$ cat src/rtl/pll_lock_reset_seq_pkg.sv
// pll_seq_pkg: shared state encoding, widths and limits for the PLL reset sequencer.
package pll_seq_pkg;

    localparam int SEQ_STATE_W     = 3;
    localparam int LOCK_LOSS_CNT_W = 8;

    localparam logic [LOCK_LOSS_CNT_W-1:0] LOCK_LOSS_MAX = 8'hFF;

    typedef enum logic [SEQ_STATE_W-1:0] {
        ST_POR       = 3'd0,
        ST_WAIT_LOCK = 3'd1,
        ST_STABLE    = 3'd2,
        ST_HOLD      = 3'd3,
        ST_RUN       = 3'd4,
        ST_FAULT     = 3'd5
    } seq_state_e;

    function automatic int unsigned max2(
        input int unsigned a,
        input int unsigned b
    );
        return (a > b) ? a : b;
    endfunction

endpackage

$ cat src/rtl/pll_lock_reset_seq_if.sv
// pll_seq_if: sequencer-side view of the PLL lock/reset handshake and status.
interface pll_seq_if;
    import pll_seq_pkg::*;

    logic                       lock;
    logic                       areset;
    logic                       soc_rst_n;
    logic [SEQ_STATE_W-1:0]     state;
    logic [LOCK_LOSS_CNT_W-1:0] loss_cnt;
    logic                       fault;

    modport master (
        input  lock,
        output areset,
        output soc_rst_n,
        output state,
        output loss_cnt,
        output fault
    );

    modport slave (
        output lock,
        input  areset,
        input  soc_rst_n,
        input  state,
        input  loss_cnt,
        input  fault
    );

endinterface

$ cat src/rtl/pll_lock_reset_seq_fsm.sv
// Sequencing FSM with retry and lock-loss counters; all outputs registered.
// PLL_SEQ_LOCK_LOSS_CNT_EN builds the lock-loss counter, otherwise it reads 0.
module pll_lock_reset_seq_fsm #(
    parameter int unsigned POR_CYCLES          = 128,
    parameter int unsigned LOCK_TIMEOUT_CYCLES = 65536,
    parameter int unsigned LOCK_STABLE_CYCLES  = 1024,
    parameter int unsigned SOC_HOLD_CYCLES     = 16,
    parameter int unsigned MAX_RETRIES         = 3
) (
    input logic       clk_i,
    input logic       rst_ni,
    pll_seq_if.master ctl
);
    import pll_seq_pkg::*;

    localparam int unsigned CNT_MAX = max2(
        max2(POR_CYCLES, LOCK_TIMEOUT_CYCLES),
        max2(LOCK_STABLE_CYCLES, SOC_HOLD_CYCLES));
    localparam int CNT_W = $clog2(CNT_MAX + 1);

    seq_state_e       state_q, state_d;
    logic [CNT_W-1:0] cnt_q, cnt_d;
    logic [3:0]       retry_q, retry_d, retry_inc;
    logic             areset_q, areset_d;
    logic             soc_rst_n_q, soc_rst_n_d;
    logic             fault_q, fault_d;
    logic             por_done, timeout, stable_done, hold_done;

    assign por_done    = cnt_q == CNT_W'(POR_CYCLES - 1);
    assign timeout     = cnt_q == CNT_W'(LOCK_TIMEOUT_CYCLES - 1);
    assign stable_done = cnt_q == CNT_W'(LOCK_STABLE_CYCLES - 1);
    assign hold_done   = cnt_q == CNT_W'(SOC_HOLD_CYCLES - 1);
    assign retry_inc   = retry_q + 4'd1;

    always_ff @(posedge clk_i or negedge rst_ni) begin
        if (!rst_ni) begin
            state_q <= ST_POR;
        end else begin
            state_q <= state_d;
        end
    end

    // Lock is checked before the timeout, so a simultaneous lock wins.
    always_comb begin
        state_d = state_q;
        unique case (state_q)
            ST_POR: begin
                if (por_done) state_d = ST_WAIT_LOCK;
            end
            ST_WAIT_LOCK: begin
                if (ctl.lock) begin
                    state_d = ST_STABLE;
                end else if (timeout) begin
                    state_d = (retry_inc == 4'(MAX_RETRIES))
                            ? ST_FAULT : ST_POR;
                end
            end
            ST_STABLE: begin
                if (!ctl.lock)       state_d = ST_WAIT_LOCK;
                else if (stable_done) state_d = ST_HOLD;
            end
            ST_HOLD: begin
                if (!ctl.lock)     state_d = ST_WAIT_LOCK;
                else if (hold_done) state_d = ST_RUN;
            end
            ST_RUN: begin
                if (!ctl.lock) state_d = ST_POR;
            end
            ST_FAULT: begin
                state_d = ST_FAULT;
            end
            default: begin
                state_d = ST_POR;
            end
        endcase
    end

    always_comb begin
        cnt_d = cnt_q + CNT_W'(1);
        if (state_d != state_q) begin
            cnt_d = '0;
        end else if (state_q == ST_RUN || state_q == ST_FAULT) begin
            cnt_d = cnt_q;
        end
    end

    always_comb begin
        retry_d = retry_q;
        if (state_q == ST_WAIT_LOCK && !ctl.lock && timeout) begin
            retry_d = retry_inc;
        end else if (state_d == ST_RUN && state_q != ST_RUN) begin
            retry_d = '0;
        end
    end

    // Outputs decode the next state so they change on the transition edge.
    always_comb begin
        areset_d    = (state_d == ST_POR) || (state_d == ST_FAULT);
        soc_rst_n_d = state_d == ST_RUN;
        fault_d     = state_d == ST_FAULT;
    end

    always_ff @(posedge clk_i or negedge rst_ni) begin
        if (!rst_ni) begin
            cnt_q       <= '0;
            retry_q     <= '0;
            areset_q    <= 1'b1;
            soc_rst_n_q <= 1'b0;
            fault_q     <= 1'b0;
        end else begin
            cnt_q       <= cnt_d;
            retry_q     <= retry_d;
            areset_q    <= areset_d;
            soc_rst_n_q <= soc_rst_n_d;
            fault_q     <= fault_d;
        end
    end

`ifdef PLL_SEQ_LOCK_LOSS_CNT_EN
    logic [LOCK_LOSS_CNT_W-1:0] loss_q, loss_d;

    always_comb begin
        loss_d = loss_q;
        if (state_q == ST_RUN && !ctl.lock && loss_q != LOCK_LOSS_MAX) begin
            loss_d = loss_q + LOCK_LOSS_CNT_W'(1);
        end
    end

    always_ff @(posedge clk_i or negedge rst_ni) begin
        if (!rst_ni) begin
            loss_q <= '0;
        end else begin
            loss_q <= loss_d;
        end
    end

    assign ctl.loss_cnt = loss_q;
`else
    assign ctl.loss_cnt = '0;
`endif

    assign ctl.state     = state_q;
    assign ctl.areset    = areset_q;
    assign ctl.soc_rst_n = soc_rst_n_q;
    assign ctl.fault     = fault_q;

endmodule

$ cat src/rtl/pll_lock_reset_seq_sync_2ff.sv
// sync_2ff: two-flop synchronizer, asynchronous active-low reset to 0.
module sync_2ff (
    input  logic clk_i,
    input  logic rst_ni,
    input  logic d_i,
    output logic q_o
);

    logic meta_q;
    logic sync_q;

    always_ff @(posedge clk_i or negedge rst_ni) begin
        if (!rst_ni) begin
            meta_q <= 1'b0;
            sync_q <= 1'b0;
        end else begin
            meta_q <= d_i;
            sync_q <= meta_q;
        end
    end

    assign q_o = sync_q;

endmodule

$ cat src/rtl/pll_lock_reset_seq.sv
// pll_lock_reset_seq: PLL power-up/lock qualification and SoC reset release.
// Optional macro PLL_SEQ_LOCK_LOSS_CNT_EN enables the LOCK_LOSS_CNT register.
module pll_lock_reset_seq
    import pll_seq_pkg::*;
#(
    parameter int unsigned POR_CYCLES          = 128,
    parameter int unsigned LOCK_TIMEOUT_CYCLES = 65536,
    parameter int unsigned LOCK_STABLE_CYCLES  = 1024,
    parameter int unsigned SOC_HOLD_CYCLES     = 16,
    parameter int unsigned MAX_RETRIES         = 3
) (
    input  logic                       EXT_CLK_50MHz,
    input  logic                       BTN_RESET_n,
    input  logic                       PLL_LOCKED,
    output logic                       PLL_ARESET,
    output logic                       SOC_RESET_n,
    output logic [SEQ_STATE_W-1:0]     SEQ_STATE,
    output logic [LOCK_LOSS_CNT_W-1:0] LOCK_LOSS_CNT,
    output logic                       FAULT
);

    pll_seq_if ctl ();

    logic lock_s;
    logic sync_rst_n;

    // Lock from a PLL held in reset is meaningless; restart the synchronizer.
    assign sync_rst_n = BTN_RESET_n & ~ctl.areset;

    sync_2ff u_sync (
        .clk_i  (EXT_CLK_50MHz),
        .rst_ni (sync_rst_n),
        .d_i    (PLL_LOCKED),
        .q_o    (lock_s)
    );

    assign ctl.lock = lock_s;

    pll_lock_reset_seq_fsm #(
        .POR_CYCLES          (POR_CYCLES),
        .LOCK_TIMEOUT_CYCLES (LOCK_TIMEOUT_CYCLES),
        .LOCK_STABLE_CYCLES  (LOCK_STABLE_CYCLES),
        .SOC_HOLD_CYCLES     (SOC_HOLD_CYCLES),
        .MAX_RETRIES         (MAX_RETRIES)
    ) u_fsm (
        .clk_i  (EXT_CLK_50MHz),
        .rst_ni (BTN_RESET_n),
        .ctl    (ctl)
    );

    assign PLL_ARESET    = ctl.areset;
    assign SOC_RESET_n   = ctl.soc_rst_n;
    assign SEQ_STATE     = ctl.state;
    assign LOCK_LOSS_CNT = ctl.loss_cnt;
    assign FAULT         = ctl.fault;

endmodule

$ cat config.mk
export PLATFORM = ihp-sg13g2
export DESIGN_NAME = pll_lock_reset_seq
export DESIGN_NICKNAME = d
export VERILOG_FILES = /design/src/rtl/pll_lock_reset_seq_pkg.sv /design/src/rtl/pll_lock_reset_seq_if.sv /design/src/rtl/pll_lock_reset_seq_fsm.sv /design/src/rtl/pll_lock_reset_seq_sync_2ff.sv /design/src/rtl/pll_lock_reset_seq.sv
export SDC_FILE = /design/constraint.sdc
export NUM_CORES = 1
export LEC_CHECK = 0
export BUFFER_PORTS_ARGS = -buffer_cell sg13g2_buf_2
export CAP_MARGIN = 20
export CORE_MARGIN = 25
export CORE_UTILIZATION = 45
export DETAILED_ROUTE_END_ITERATION = 8
export PLACE_DENSITY = 0.74
export SLEW_MARGIN = 0
export SYNTH_ARGS = -nofsm -noshare
export SYNTH_HDL_FRONTEND = slang
export SYNTH_HIERARCHICAL = 1
export SYNTH_SLANG_ARGS = --single-unit
$ cat constraint.sdc
create_clock -name EXT_CLK_50MHz -period 2.7 [get_ports EXT_CLK_50MHz]
set_input_delay 0.135 -clock EXT_CLK_50MHz [delete_from_list [all_inputs] [get_ports EXT_CLK_50MHz]]
set_output_delay 0.135 -clock EXT_CLK_50MHz [all_outputs]
set_load 0.03 [all_outputs]
$ cat ihp-sg13g2_excerpts/config.mk
# From ihp-sg13g2/config.mk (excerpt)
# The design's config.mk overrides what is set with ?=.
export DONT_USE_CELLS += \
sg13g2_lgcp_1 \
sg13g2_sighold \
sg13g2_slgcp_1 \
sg13g2_dfrbp_2
export CORE_MARGIN ?= 17.5
export PLACE_DENSITY ?= 0.65
export MIN_ROUTING_LAYER    ?= Metal2
export MAX_ROUTING_LAYER    ?= Metal5
$ cat ihp-sg13g2_excerpts/tech.lef
# From ihp-sg13g2/lef/sg13g2_tech.lef (excerpt)
LAYER Metal2
  TYPE ROUTING ;
  DIRECTION VERTICAL ;
  PITCH 0.48 ;
  WIDTH 0.20 ;
END Metal2
LAYER Metal3
  TYPE ROUTING ;
  DIRECTION HORIZONTAL ;
  PITCH 0.42 ;
  WIDTH 0.20 ;
END Metal3
LAYER Metal4
  TYPE ROUTING ;
  DIRECTION VERTICAL ;
  PITCH 0.48 ;
  WIDTH 0.20 ;
END Metal4
LAYER Metal5
  TYPE ROUTING ;
  DIRECTION HORIZONTAL ;
  PITCH 0.42 ;
  WIDTH 0.20 ;
END Metal5
# From ihp-sg13g2/lef/sg13g2_stdcell.lef (excerpt)
SITE CoreSite
  CLASS CORE ;
  SIZE 0.48 BY 3.78 ;
END CoreSite
$ cat ihp-sg13g2_excerpts/setRC.tcl
# From ihp-sg13g2/setRC.tcl (excerpt)
# kohm/um and pF/um, for estimates until the routed wires are extracted.
set_layer_rc -layer Metal2 -resistance 2.53519E-03 -capacitance 1.69121E-04
set_layer_rc -layer Metal3 -resistance 1.54329E-03 -capacitance 1.82832E-04
set_layer_rc -layer Metal4 -resistance 6.31424E-04 -capacitance 1.66454E-04
set_layer_rc -layer Metal5 -resistance 6.84051E-04 -capacitance 8.57431E-05
set_wire_rc -signal -resistance 2.07259E-03 -capacitance 1.73072E-04
set_wire_rc -clock -resistance 2.48603E-03 -capacitance 1.44812E-04
$ cat ihp-sg13g2_excerpts/cells.lib
/* An excerpt, not the whole library; the values are those that the flow read. It holds, for a
   selection of cell families, the type with the most total area after synthesis (run 1). It also
   covers part of the worst setup path after layout (run 1). Delay tables are given for some arcs of
   that path, cut to the rows and columns near its slews and loads. Where several tables fit an
   arc's edges, the slowest sets its delay; tables that set no delay on this path are left out.
   Everything else is left out. */
/* ihp-sg13g2/lib/sg13g2_stdcell_typ_1p20V_25C.lib */
library (sg13g2_stdcell_typ_1p20V_25C) {
  delay_model : table_lookup;
  capacitive_load_unit (1,pf);
  leakage_power_unit : "1pW";
  time_unit : "1ns";
  voltage_unit : "1V";
  input_threshold_pct_fall : 50;
  input_threshold_pct_rise : 50;
  nom_temperature : 25;
  nom_voltage : 1.2;
  output_threshold_pct_fall : 50;
  output_threshold_pct_rise : 50;
  slew_lower_threshold_pct_fall : 20;
  slew_lower_threshold_pct_rise : 20;
  slew_upper_threshold_pct_fall : 80;
  slew_upper_threshold_pct_rise : 80;
  operating_conditions (sg13g2_stdcell_typ_1p20V_25C) {
    process : 1;
    temperature : 25;
    voltage : 1.2;
  }
  lu_table_template (TIMING_DELAY_7x7ds1) {
    variable_1 : input_net_transition;
    variable_2 : total_output_net_capacitance;
  }
  cell (sg13g2_and3_2) {
    area : 12.7008;
    pin (X) {
      direction : "output";
      function : "(A*B*C)";
      timing () {
        related_pin : "A";
        timing_sense : positive_unate;
        timing_type : combinational;
        cell_rise (TIMING_DELAY_7x7ds1) {
          index_1 ("0.0186, 0.0966, 0.174, 0.3294");
          index_2 ("0.001, 0.0468");
          values ( \
            "0.112059, 0.200639", \
            "0.146686, 0.235933", \
            "0.174149, 0.264959", \
            "0.216116, 0.310675" \
          );
        }
      }
    }
    pin (A) {
      direction : "input";
      capacitance : 0.00255446;
    }
    pin (B) {
      direction : "input";
      capacitance : 0.00252396;
    }
    pin (C) {
      direction : "input";
      capacitance : 0.00252784;
    }
  }
  cell (sg13g2_dfrbpq_1) {
    area : 48.9888;
    cell_leakage_power : 510.516;
    pin (Q) {
      direction : "output";
      function : "IQ";
      timing () {
        related_pin : "CLK";
        timing_sense : non_unate;
        timing_type : rising_edge;
        cell_rise (TIMING_DELAY_7x7ds1) {
          index_1 ("0.0186, 0.0966");
          index_2 ("0.001, 0.0234, 0.039");
          values ( \
            "0.156312, 0.221556, 0.264872", \
            "0.193883, 0.259702, 0.303134" \
          );
        }
      }
    }
    pin (CLK) {
      direction : "input";
      capacitance : 0.00276968;
    }
    pin (D) {
      direction : "input";
      capacitance : 0.00141962;
    }
    pin (RESET_B) {
      direction : "input";
      capacitance : 0.00508666;
    }
    ff (IQ,IQN) {
      clear : "RESET_B'";
      clocked_on : "CLK";
      next_state : "D";
    }
  }
  cell (sg13g2_mux2_2) {
    area : 19.9584;
    pin (X) {
      direction : "output";
      function : "(!S*A0)+(S*A1)";
      timing () {
        related_pin : "S";
        timing_sense : negative_unate;
        timing_type : combinational;
        when : "(A0 * !A1)";
        cell_fall (TIMING_DELAY_7x7ds1) {
          index_1 ("0.174, 0.3294");
          index_2 ("0.001, 0.0468, 0.078");
          values ( \
            "0.214624, 0.293276, 0.331283", \
            "0.245266, 0.323874, 0.36169" \
          );
        }
      }
    }
    pin (A0) {
      direction : "input";
      capacitance : 0.00277208;
    }
    pin (A1) {
      direction : "input";
      capacitance : 0.00287527;
    }
    pin (S) {
      direction : "input";
      capacitance : 0.00504218;
    }
  }
  cell (sg13g2_nand3b_1) {
    area : 12.7008;
    pin (Y) {
      direction : "output";
      function : "!(!A_N*B*C)";
      timing () {
        related_pin : "C";
        timing_sense : negative_unate;
        timing_type : combinational;
        cell_fall (TIMING_DELAY_7x7ds1) {
          index_1 ("0.0186, 0.0966");
          index_2 ("0.001, 0.0234");
          values ( \
            "0.0602347, 0.196311", \
            "0.0852217, 0.226951" \
          );
        }
      }
    }
    pin (A_N) {
      direction : "input";
      capacitance : 0.00222256;
    }
    pin (B) {
      direction : "input";
      capacitance : 0.00297309;
    }
    pin (C) {
      direction : "input";
      capacitance : 0.00298984;
    }
  }
  cell (sg13g2_nor2_2) {
    area : 10.8864;
    cell_leakage_power : 165.861;
    pin (Y) {
      direction : "output";
      function : "!(A+B)";
    }
    pin (A) {
      direction : "input";
      capacitance : 0.00580332;
    }
    pin (B) {
      direction : "input";
      capacitance : 0.00560432;
    }
  }
  cell (sg13g2_xnor2_1) {
    area : 14.5152;
    cell_leakage_power : 194.767;
    pin (Y) {
      direction : "output";
      function : "!(A^B)";
    }
    pin (A) {
      direction : "input";
      capacitance : 0.00562179;
    }
    pin (B) {
      direction : "input";
      capacitance : 0.00508831;
    }
  }
}
**Yosys cells after proc, flatten, opt, wreduce, memory -nomap -nowiden**

Cells that the tools add are included.

- Add/subtract/negate cells: 2
- Eq/ne operators: 15
- Multiplexer cells: 14
- Bitwise logic cells: 2
- Reductions and logical operators: 9

Operators with widths:

| operator | number |
|---|---|
| 17-bit two-way mux | 2 |
| 3-bit two-way mux | 9 |
| 3-bit case mux with 6 select lines | 1 |
| 17-bit by 1-bit adder with 17-bit output, second input constant | 1 |
| 17-bit by 10-bit equality test with 1-bit output, second input constant | 1 |
| 17-bit by 16-bit equality test with 1-bit output, second input constant | 1 |
| 17-bit by 4-bit equality test with 1-bit output, second input constant | 1 |
| 17-bit by 7-bit equality test with 1-bit output, second input constant | 1 |
| 3-bit equality test, second input constant | 4 |
| 4-bit two-way mux | 2 |
| 3-bit by 2-bit equality test with 1-bit output, second input constant | 2 |
| 3-bit zero test | 2 |
| 4-bit by 1-bit adder with 4-bit output, second input constant | 1 |
| 4-bit by 2-bit equality test with 1-bit output, second input constant | 1 |
| 3-bit by 1-bit equality test with 1-bit output, second input constant | 1 |
| 1-bit logical AND | 3 |
| 3-bit != test | 1 |
| 3-bit != test, second input constant | 1 |
| 1-bit logical OR | 2 |
| 2-bit by 1-bit != test with 1-bit output, second input constant | 1 |
| 2-bit nonzero test | 1 |
| 1-bit AND | 1 |
| 1-bit zero test | 1 |
| 1-bit inverter | 1 |

- Register bits: 29
- Input bits: 3

**Logic depth before layout (Yosys ltp)**

Gate-level depths: netlist (run 1).

- Depth after elaboration: 10
- Mapped depth: 9
- Gate-level depth less buffers: 6

**Hierarchy**

The synthesis (run 1) kept the hierarchy.

By module, submodules not included:

| module | times used | cells an instance | area each (um2) | sequential area each (um2) |
|---|---|---|---|---|
| pll_lock_reset_seq_fsm | 1 | 160 | 2721.6 | 1322.7 |
| sync_2ff | 1 | 2 | 98.0 | 98.0 |
| pll_lock_reset_seq | 1 | 1 | 12.7 | 0.0 |

**Worst setup path after synthesis (run 1)**

OpenSTA, ideal clock, no wires.

- Path type: register to register
- Start: reg u_fsm.state_q[0], in the netlist u_fsm/ctl.state[0]
- End: reg u_fsm.cnt_q[4]
- Library setup time: 0.120 ns
- Data arrival time: 1.368 ns
- Data required time: 2.580 ns
- Slack: 1.211 ns
- Stages on the path, launching flop included: 9
- Path buffers: 2
- Cell sequence: dfrbpq_1 > nor2b_1 > and4_1 > a21oi_1 > a221oi_1 > mux2_2 > buf_8 > buf_16 > nor2_2

- Word-level cells in the longest chain between the ends: 5
- Elaborated cells on any way between the ends: 19

Ends and longest elaborated chain:

| what | RTL line | RTL |
|---|---|---|
| from (decl) | pll_lock_reset_seq_fsm.sv:21 | `seq_state_e state_q, state_d;` |
| from (signal assigned) | pll_lock_reset_seq_fsm.sv:39 | `state_q <= state_d;` |
| 3-bit two-way mux (on tied branches) | pll_lock_reset_seq_fsm.sv:64, pll_lock_reset_seq_fsm.sv:53, pll_lock_reset_seq_fsm.sv:60 |  |
| 3-bit two-way mux (on tied branches) | pll_lock_reset_seq_fsm.sv:63, pll_lock_reset_seq_fsm.sv:51, pll_lock_reset_seq_fsm.sv:59 |  |
| 3-bit case mux with 6 select lines | pll_lock_reset_seq_fsm.sv:46 | `unique case (state_q)` |
| 3-bit != test | pll_lock_reset_seq_fsm.sv:80 | `if (state_d != state_q) begin` |
| 2-bit by 1-bit != test with 1-bit output (no line) or 17-bit two-way mux (tied branches) | -- |  |
| to (signal assigned) | pll_lock_reset_seq_fsm.sv:111 | `cnt_q <= cnt_d;` |
| to (decl) | pll_lock_reset_seq_fsm.sv:22 | `logic [CNT_W-1:0] cnt_q, cnt_d;` |

Several ways; a longest one is shown, not always the timed one.
A chain may end at the register's enable or synchronous reset.

**Worst setup path after layout (run 1)**

- Start: reg u_fsm.cnt_q[4]
- End: reg u_fsm.cnt_q[15]

- Word-level cells in the longest chain between the ends: 6
- Elaborated cells on any way between the ends: 17

Ends and longest elaborated chain:

| what | RTL line | RTL |
|---|---|---|
| 17-bit by 4-bit equality test with 1-bit output (tied with other cells) | pll_lock_reset_seq_fsm.sv:32 | `assign hold_done = cnt_q == CNT_W'(SOC_HOLD_CYCLES - 1);` |
| 3-bit two-way mux (on tied branches) | pll_lock_reset_seq_fsm.sv:64, pll_lock_reset_seq_fsm.sv:53, pll_lock_reset_seq_fsm.sv:60 |  |
| 3-bit two-way mux (on tied branches) | pll_lock_reset_seq_fsm.sv:63, pll_lock_reset_seq_fsm.sv:51, pll_lock_reset_seq_fsm.sv:59 |  |
| 3-bit case mux with 6 select lines | pll_lock_reset_seq_fsm.sv:46 |  |
| 3-bit != test | pll_lock_reset_seq_fsm.sv:80 |  |
| 2-bit by 1-bit != test with 1-bit output (no line) or 17-bit two-way mux (tied branches) | -- |  |

Several ways; a longest one is shown, not always the timed one. The select of a mux whose other input is x is not followed.

**Cells and area after synthesis (run 1), for the excerpt's cell types**

Instances and area:

| library cell | number | total area (um2) |
|---|---|---|
| dfrbpq_1 | 29 | 1420.7 |
| xnor2_1 | 9 | 130.6 |
| nor2_2 | 10 | 108.9 |
| mux2_2 | 1 | 20.0 |
| and3_2 | 1 | 12.7 |
| nand3b_1 | 1 | 12.7 |
| types not in the excerpt (28) | 112 | 1126.7 |
| total | 163 | 2832.2 |

**Cell delays on the worst setup path of the routed design (run 1)**

Extracted parasitics: loads include the wires, and delays are computed at the effective capacitance, not at the whole load.

- Path type: register to register
- Launch clock arrival: 0.2141 ns

Arc by arc:

| library cell | arc | edge in and out | wire delay to the input (ns) | input slew (ns) | fanout | load capacitance (pF) | cell delay (ns) |
|---|---|---|---|---|---|---|---|
| dfrbpq_1 | CLK->Q | rise->rise | 0.0000 | 0.0363 | 5 | 0.0222 | 0.2264 |
| and3_2 | A->X | rise->rise | 0.0003 | 0.0970 | 6 | 0.0314 | 0.2057 |
| and4_2 | D->X | rise->rise | 0.0005 | 0.0883 | 5 | 0.0179 | 0.2301 |
| nand3b_1 | C->Y | rise->fall | 0.0001 | 0.0689 | 1 | 0.0043 | 0.0972 |
| a221oi_1 | B1->Y | fall->rise | 0.0000 | 0.0741 | 4 | 0.0192 | 0.2796 |
| mux2_2 | S->X | rise->fall | 0.0003 | 0.2962 | 3 | 0.0101 | 0.2543 |
| buf_1 | A->X | fall->fall | 0.0001 | 0.0464 | 8 | 0.0496 | 0.1778 |
| nor2_1 | A->Y | fall->rise | 0.0013 | 0.1580 | 1 | 0.0050 | 0.1027 |

- Data arrival time: 1.7904 ns
- Data required time: 2.7850 ns
- Slack: 0.9946 ns

==> results of run 1 <==
==> what timing repair did <==
| item | CTS | global route |
|---|---|---|
| gates resized for setup | 0 | 0 |
| endpoints found under the hold margin | 1 | 0 |
| hold buffers | 1 | 0 |
==> logic make-up (layout without fill, tap and decap cells) <==
kind of cell,after synthesis,after routing,synth area share (%)
DFF,29,29,50.2
and+or+nand+nor,81,81,28.3
AOI/OAI and AO/OA,14,14,5.06
other,1,8,0.256
buffers and inverters,19,35,6.28
xor gates and xnor gates,18,18,9.22
muxes,1,1,0.705
==> worst max-delay path, cell delays in order (launching register included) <==
cell and delay (ns):
dfrbpq_1 0.23, and3_2 0.21, and4_2 0.23, nand3b_1 0.10, a221oi_1 0.28, mux2_2 0.25
buf_1 0.18, nor2_1 0.10
==> stage by stage <==
step / instances / total power, mW / utilization [%] / setup WS (ns)
after floorplan: 170 / 0.586 / - / 1.21
after global placement: 173 / 0.590 / 48.1 / 1.05
after detailed placement: 173 / 0.591 / 48.1 / 1.02
after CTS: 186 / 0.816 / 50.9 / 0.996
after global routing: 186 / 0.836 / 50.9 / 0.855
final: 186 / 0.810 / 50.9 / 0.995
==> cell type report <==
cell class / count / share of cell area (%)
clock buffers: 9 / 4.31
clock inverters: 3 / 0.539
inverters: 8 / 1.44
multi-input cells: 114 / 40.5
flip-flops and latches: 29 / 46.9
tie cells: 8 / 1.92
repair buffers: 15 / 4.37
==> worst max-delay path by stage <==
stage / end / slack, ns / cells past startpoint
finish: u_fsm/cnt_q[15]$_DFFE_PN0P_ / 0.99 / 7
global route: u_fsm/cnt_q[15]$_DFFE_PN0P_ / 0.86 / 7
CTS: u_fsm/cnt_q[15]$_DFFE_PN0P_ / 1.0 / 7
detailed placement: u_fsm/cnt_q[15]$_DFFE_PN0P_ / 1.02 / 7
global placement: u_fsm/cnt_q[6]$_DFFE_PN0P_ / 1.05 / 7
floorplan: u_fsm/cnt_q[4]$_DFFE_PN0P_ / 1.21 / 8
==> flip-flops by register name, indices dropped and copies added, names as in the netlist <==
register,count
u_fsm/retry_q,4
u_fsm/ctl.soc_rst_n,1
u_sync/meta_q,1
u_sync/q_o,1
u_fsm/ctl.areset,1
u_fsm/ctl.fault,1
u_fsm/cnt_q,17
u_fsm/ctl.state,3
==> routing by layer <==
layer   track usage [%]  routed length (um)
Metal4                0                  55
Metal2             9.28                2340
Metal5                0                   0
Metal3             6.34                1850
==> power breakdown <==
part,switching (mW),internal [mW]
combinational,0.0137,0.00352
sequential,0.000643,0.568
clock,0.0988,0.125
total,0.113,0.697
==> layout by cell type (no fill, tap or decap) <==
cell and count:
dfrbpq_1 29, nor2_1 14, inv_1 11, nand2_1 10
nand3_1 10, nor2_2 10, buf_4 9, xor2_1 9
xnor2_1 9, buf_2 8, tielo 8, o21ai_1 6
nand4_1 6, buf_1 6, and3_1 5, nor2b_1 4
a21oi_1 4, and2_1 4, and4_1 3, nor3_1 3
nand2b_1 2, nor4_1 2, a221oi_1 2, nor2b_2 1
dlygate4sd3_1 1, nor4_2 1, and3_2 1, nor3_2 1
and4_2 1, nand3b_1 1, or2_1 1, or4_1 1
a22oi_1 1, mux2_2 1, a21o_1 1
==> results.md, run 1 <==
- Status: finished, final reports clean
- Share of layout cells above drive strength 1: 17.7%
- Worst-Margin Slew: 0.324 ns
- Most common cell in the netlist: dfrbpq_1
- CTS Root Cell: buf_4
- Worst-skew pair later-pin latency: 0.21 ns
- CTS tree: done
- Max-fanout violation count: 0
- Worst Skew: 0.00298 ns
- ANT nets after route: 0
- # setup viols final: 0
- Post-Synthesis Cells: 163
- Leak Pwr: 199 nW
- Startpoint types: flop
- Register Area: 1420 um^2
- Yosys top cell by area: dfrbpq_1
- Nets: 188
- First-pass DRT Iterations: 4
- CP max FO: 8
- PD cells: 267 nW/um^2
- Yosys warning count: 5
- Routed length per instance: 22.8 um
- R2R Setup Slk: 0.99 ns
- Initial antenna violation count: 0
- Core box area: 5950 um^2
- Overall Global Routing Usage: 3.83%
- Register area share after synthesis: 50.2%
- Reg2reg end: u_fsm/cnt_q[15]$_DFFE_PN0P_
- Worst hold slack: 0.158 ns
- I/O pins: 17
- Crit path from: u_fsm/cnt_q[4]$_DFFE_PN0P_
- N_diodes: 0
- Post-synth top cells: dfrbpq_1 (29), nor2_1 (14), nand2_1 (10), nand3_1 (10), nor2_2 (10)
- Worst r2r src: u_fsm/cnt_q[4]$_DFFE_PN0P_
- Final Hold Vio Count: 0
- Final worst-path cycle share: 63.2%
- Tapcells: 0
- Vias per cell: 6.08
- Die outline height: 129 um
- Gp weighted congestion: 0.483
- DP Area: 2860 um^2
- H-Tree Depth: 3
- Area contributors post-synth: dfrbpq_1 (50%), xnor2_1 (4.6%), xor2_1 (4.6%)
- Worst Reg-to-Reg Cells: 7
- CTS clock-pin slew for the worst setup and hold paths: 0.04 ns
- Register bit total from synthesis: 29
- First-pass GRT wire length: 6830 um
- Largest net degree at the start of global routing: 9
- I/O Buffers: 8
- Fill count: 324
- Cell area after layout: 3030 um^2
- Cts bufs inserted: 9
- Worst vdd ir: 0.00224 V
- Grt ovf: 0
- WS Path Type: reg -> reg
- DP HPWL: 3270 um
- Vias in the first global route: 1180
- Yosys cell types: 34
- Max Fclk: 586 MHz
- Relative max-transition margin: 87.1%
- Die Wd: 129 um
- MaxCap Viol Count: 0
- Slew Viols, Final: 0
- CP required: 2.78 ns
- Clock buffer depth: 2
- CP endpoint kind: flop
- Setup TNS: 0 ns
- Setup Buffers After CTS: 0
- Worst Path Arrival: 1.79 ns
- Via count: 1130
- DRC: 0
- Starting Density: 47.6%
- Post-Route WL: 4250 um
- Area Overhead vs Synth: 6.92%
- Syn_area_per_cell: 17.4 um^2
- Worst hold path class: in -> async
- Main synth FF type: dfrbpq_1
- Die area: 16700 um^2
- DR iter-0 viols: 53
- Post-Syn Area: 2830 um^2
- Crit path time final: 1.71 ns
- Unrepaired setup endpoints after global routing: no
- Clk sink count: 29
- FP Rows: 20
- Multi-input logic area: 1230 um^2
- Post-synth top area share: 50.2%
No activity file was read; power rests on OpenSTA's default activity.
==> run 2: changes to the inputs <==
Settings changed: PLACE_DENSITY 0.74 to 0.76.
Clock period 2.7 ns to 1.5 ns, I/O delays scaled along.
==> run 2 against run 1 <==
Non-clock buffer count is 19 higher. Via count is 8.8% higher. Register-to-register slack worse by 0.93 ns. Die area stayed put. Cell count is 10% higher. Clock skew hardly changed. Sequential power is 81% higher. Sequential share of layout area is 2.0 points lower. Flip-flop and latch count stayed put. Total power is 81% higher. Critical path type unchanged. Largest cell class unchanged.
==> results.md, run 2 (synthesized netlist as in run 1, its figures left out) <==
- Vias per cell: 6.00
- WS Path Type: reg -> reg
- # setup viols final: 0
- Max-fanout violation count: 0
- WL Metal3: 1820 um
- Max Fclk: 696 MHz
- N_diodes: 0
- FP Rows: 20
- R2R Setup Slk: 0.06 ns
- MaxCap Viol Count: 0
- ANT nets after route: 0
- Die outline height: 129 um
- Gp weighted congestion: 0.488
- Final Hold Vio Count: 0
- Clk sink count: 29
- PD cells: 457 nW/um^2
- Grt ovf: 0
- DRC: 0
- Initial antenna violation count: 0
- DR iter-0 viols: 84
- Post-Route WL: 4540 um
- Area Overhead vs Synth: 13.2%
- Cts bufs inserted: 9
- Via count: 1230
- CP max FO: 6
- CTS tree: done
- Most common cell after layout, fill and taps aside: buf_1
- Crit path from: u_fsm/cnt_q[10]$_DFFE_PN0P_
- Die area: 16700 um^2
- Vias in the first global route: 1224
- Tapcells: 0
- Worst r2r src: u_fsm/cnt_q[10]$_DFFE_PN0P_
- Worst-skew pair later-pin latency: 0.22 ns
- Clock buffer depth: 2
- Largest reg by FF count: u_fsm/cnt_q
- Crit path time final: 1.44 ns
- Worst hold path class: in -> async
- Status: finished, final reports clean
- Number of flip-flops in the largest register: 17
- Final worst-path cycle share: 95.8%
- Reg2reg end: u_fsm/cnt_q[14]$_DFFE_PN0P_
- I/O Buffers: 8
- CTS clock-pin slew for the worst setup and hold paths: 0.04 ns
- DP HPWL: 3440 um
- Relative max-transition margin: 88.4%
- Core box area: 5950 um^2
- End of the critical path: u_fsm/cnt_q[14]$_DFFE_PN0P_
- Overall power: 1.47 mW
- Final worst slack: 0.0636 ns
- Layout Utilization: 53.9%
- Worst Path Arrival: 1.53 ns
- Leak Pwr: 184 nW
- Worst-Margin Slew: 0.291 ns
- CP endpoint kind: flop
- Worst vdd ir: 0.00177 V
- H-Tree Depth: 3
- Startpoint types: flop
- Slew Viols, Final: 0
- Most frequent cells in the layout: buf_1 (21), dfrbpq_1 (18), nor2_1 (14)
- Metal4 WL: 177 um
- Worst Skew: 0.00293 ns
- Overall Global Routing Usage: 4.07%
- Largest net degree at the start of global routing: 9
- Share of layout cells above drive strength 1: 24.4%
- Die Wd: 129 um
- Starting Density: 47.6%
- Nets: 207
- I/O pins: 17
- First-pass GRT wire length: 7350 um
- Worst Reg-to-Reg Cells: 7
- Routed length per instance: 22.1 um
- Metal2 Wirelength: 2540 um
- First-pass DRT Iterations: 4
- CP required: 1.59 ns
- CTS Root Cell: buf_4
- Pre-CTS setup slack: -0.00568 ns
run 2: changes by cell type in the layout (fill, tap and decap cells not counted), moves of 2 or more:
cell      before  now
dfrbpq_2       0   11
dfrbpq_1      29   18
buf_2          8   10
buf_1          6   21
buf_4          9   11
run 2: area by class of cell:
class	count	area, um^2
clock inverter	3	16.3
clock buffer	9	131
multi-input combinational	114	1230
tie	8	58.1
sequential	29	1440
timing repair buffer	34	288
inverter	8	43.5
fill	351	2750
run 2: metal layers:
layer / track usage (%) / share of wire (%)
Metal4: 0.341 / 3.9
Metal3: 6.02 / 40
Metal2: 10.5 / 56
Metal5: 0 / 0
run 2: what timing repair did:
| action | CTS | global route |
|---|---|---|
| gates cloned | 0 | 0 |
| pin swaps | 1 | 7 |
| endpoints found under the hold margin | 1 | 0 |
| endpoints found under the setup margin | 8 | 16 |
| setup buffers | 1 | 6 |
| resized for setup | 1 | 16 |
| hold buffers | 1 | 0 |
run 2: how the worst min path moves through the flow:
| stage | to | slack [ns] | depth (start not counted) |
|---|---|---|---|
| final | u_fsm/ctl.areset$_DFF_PN1_ | 0.05 | 1 |
| after global routing | u_fsm/ctl.areset$_DFF_PN1_ | 0.04 | 1 |
| after CTS | u_fsm/ctl.areset$_DFF_PN1_ | 0.05 | 1 |
| after detailed placement | u_sync/meta_q$_DFF_PN0_ | 0.17 | 1 |
| after global placement | u_sync/meta_q$_DFF_PN0_ | 0.17 | 1 |
| after floorplan | u_sync/meta_q$_DFF_PN0_ | 0.11 | 0 |
run 2: where the power goes:
| group | internal [mW] | switching [mW] |
|---|---|---|
| Combinational | 0.00708 | 0.0256 |
| Clock | 0.225 | 0.182 |
| Sequential | 1.03 | 0.00123 |
run 2: per-stage QoR:
stage                     hold WS [ns]  cell area [um^2]  cells   TNS, ns
final                           0.0511              3210    205         0
after global routing            0.0382              3210    205   -0.0104
after CTS                       0.0459              3130    199         0
after detailed placement         0.169              2950    185  -0.00568
after global placement           0.167              2950    185         0
after floorplan                  0.107              2880    170         0
run 2: critical path: stages, from the launching register on:
cell and delay [ns]:
dfrbpq_1 0.21, nor3_1 0.17, and4_2 0.24, a21oi_1 0.08, a221oi_1 0.20, mux2_2 0.25, buf_4 0.10, nor2_1 0.06
==> run 3: changes to the inputs <==
Settings changed: CORE_UTILIZATION 45 to 50, PLACE_DENSITY 0.76 to 0.83, REMOVE_ABC_BUFFERS from default to 1.
==> run 3 against run 2 <==
Clock power hardly changed. Non-clock buffer count fell by 2. First-iteration DRC count shrank 19%. Critical endpoint is now u_fsm/cnt_q[9]$_DFFE_PN0P_.
==> results.md, run 3 (synthesized netlist as in run 1, its figures left out) <==
- ANT nets after route: 0
- Crit path from: u_fsm/cnt_q[15]$_DFFE_PN0P_
- Routed length per instance: 22.4 um
- Vias per cell: 6.11
- DP Area: 2940 um^2
- Worst path slowest cell: mux2_2
- Number of flip-flops in the largest register: 17
- Most frequent cells in the layout: buf_1 (19), dfrbpq_1 (18), nor2_1 (14)
- Clock buffer depth: 2
- Final worst-path cycle share: 97.0%
- Critical Path, Cell by Cell: nand4_1, nor3_2, nand3b_1, a221oi_1, mux2_2, buf_2, nor2_2
- Worst vdd ir: 0.00238 V
- Cts bufs inserted: 9
- Leak Pwr: 150 nW
- Gp weighted congestion: 0.500
- DR iter-0 viols: 68
- Worst hold path class: in -> async
- Worst-skew pair later-pin latency: 0.22 ns
- Largest reg by FF count: u_fsm/cnt_q
- Worst r2r src: u_fsm/cnt_q[15]$_DFFE_PN0P_
- Relative max-transition margin: 89.2%
- I/O pins: 17
- Tapcells: 0
- Core box area: 5340 um^2
- Overall power: 1.46 mW
- Largest net degree at the start of global routing: 9
- Worst-Margin Slew: 0.271 ns
- CTS clock-pin slew for the worst setup and hold paths: 0.04 ns
- I/O Buffers: 8
- Starting Density: 53.0%
- CTS tree: done
- Area Overhead vs Synth: 12.8%
- WS Path Type: reg -> reg
- Grt ovf: 0
- Vias in the first global route: 1200
- First-pass DRT Iterations: 4
- CP required: 1.60 ns
- Most common cell after layout, fill and taps aside: buf_1
- FP Rows: 19
- Startpoint types: flop
- Pre-CTS setup slack: 0.0110 ns
- CP max FO: 5
- DP HPWL: 3400 um
- Die outline height: 125 um
- Initial antenna violation count: 0
- Via count: 1240
- Worst Path Arrival: 1.55 ns
- Die area: 15700 um^2
- CP endpoint kind: flop
- Status: finished, final reports clean
- Overall Global Routing Usage: 4.18%
- Critical path's largest stage delay: 0.25 ns
- Die Wd: 125 um
- N_diodes: 0
- WP buf/inv: 1
- Max Fclk: 687 MHz
- # setup viols final: 0
- Post-Route WL: 4540 um
- CTS Root Cell: buf_4
- MaxCap Viol Count: 0
- PD cells: 458 nW/um^2
- Nets: 205
- Clk sink count: 29
- CP top delay family: simple AND/OR/NAND/NOR gates
- Cell area after layout: 3200 um^2
- H-Tree Depth: 3
- Slew Viols, Final: 0
- Share of layout cells above drive strength 1: 24.6%
- DRC: 0
- First-pass GRT wire length: 7190 um
- Final Hold Vio Count: 0
- Crit path time final: 1.45 ns
- Final worst slack: 0.0454 ns
- Worst Skew: 0.00313 ns
- Max-fanout violation count: 0
[run 3: area by class of cell]
class | count | area, um^2
fillers | 287 | 2150
flip-flops and latches | 29 | 1440
multi-input cells | 114 | 1240
repair buffers | 32 | 269
clock buffers | 9 | 131
tie cells | 8 | 58.1
inverters | 8 | 43.5
clock inverters | 3 | 16.3
[run 3: what timing repair did]
| action | in CTS | in global routing |
|---|---|---|
| endpoints found under the hold margin | 1 | 0 |
| setup endpoints to repair | 7 | 21 |
| gates resized for setup | 1 | 15 |
| hold buffers | 1 | 0 |
| setup buffers | 4 | 4 |
| pin swaps | 1 | 8 |
[run 3: path summary, 6_finish.rpt]
check	endpoint	slack (ns)	cells past startpoint
worst max-delay path	u_fsm/cnt_q[9]$_DFFE_PN0P_	0.05	7
worst max register to register	u_fsm/cnt_q[9]$_DFFE_PN0P_	0.05	7
worst min register to register	u_sync/q_o$_DFF_PN0_	0.20	0
max in group asynchronous	u_fsm/ctl.state[1]$_DFF_PN0_	0.96	3
min in group EXT_CLK_50MHz	u_sync/q_o$_DFF_PN0_	0.20	0
worst min-delay path	u_fsm/cnt_q[8]$_DFFE_PN0P_	0.09	1
[run 3: power by group]
part | internal [mW] | switching [mW] | total (mW)
Sequential | 1.03 | 0.00130 | 1.03
Clock | 0.224 | 0.180 | 0.404
Combinational | 0.00661 | 0.0251 | 0.0317
[run 3: metrics by stage]
step	setup TNS (ns)	hold slack, ns	utilization (%)	cells
final	0	0.0894	59.8	203
after CTS	0	0.0825	58.7	200
after global routing	-1.20	0.0656	59.8	203
after floorplan	0	0.107	-	159
after detailed placement	0	0.169	55.0	183
after global placement	0	0.167	55.0	183
[run 3: per-layer routing]
layer   track usage, %  vias up  share of wire, %  wire [um]
Metal1               -      639                 -          -
Metal2            11.3      558                55       2520
Metal3            6.06       43                40       1800
Metal4               0        0               5.0        226
Metal5               0        -                 0          0
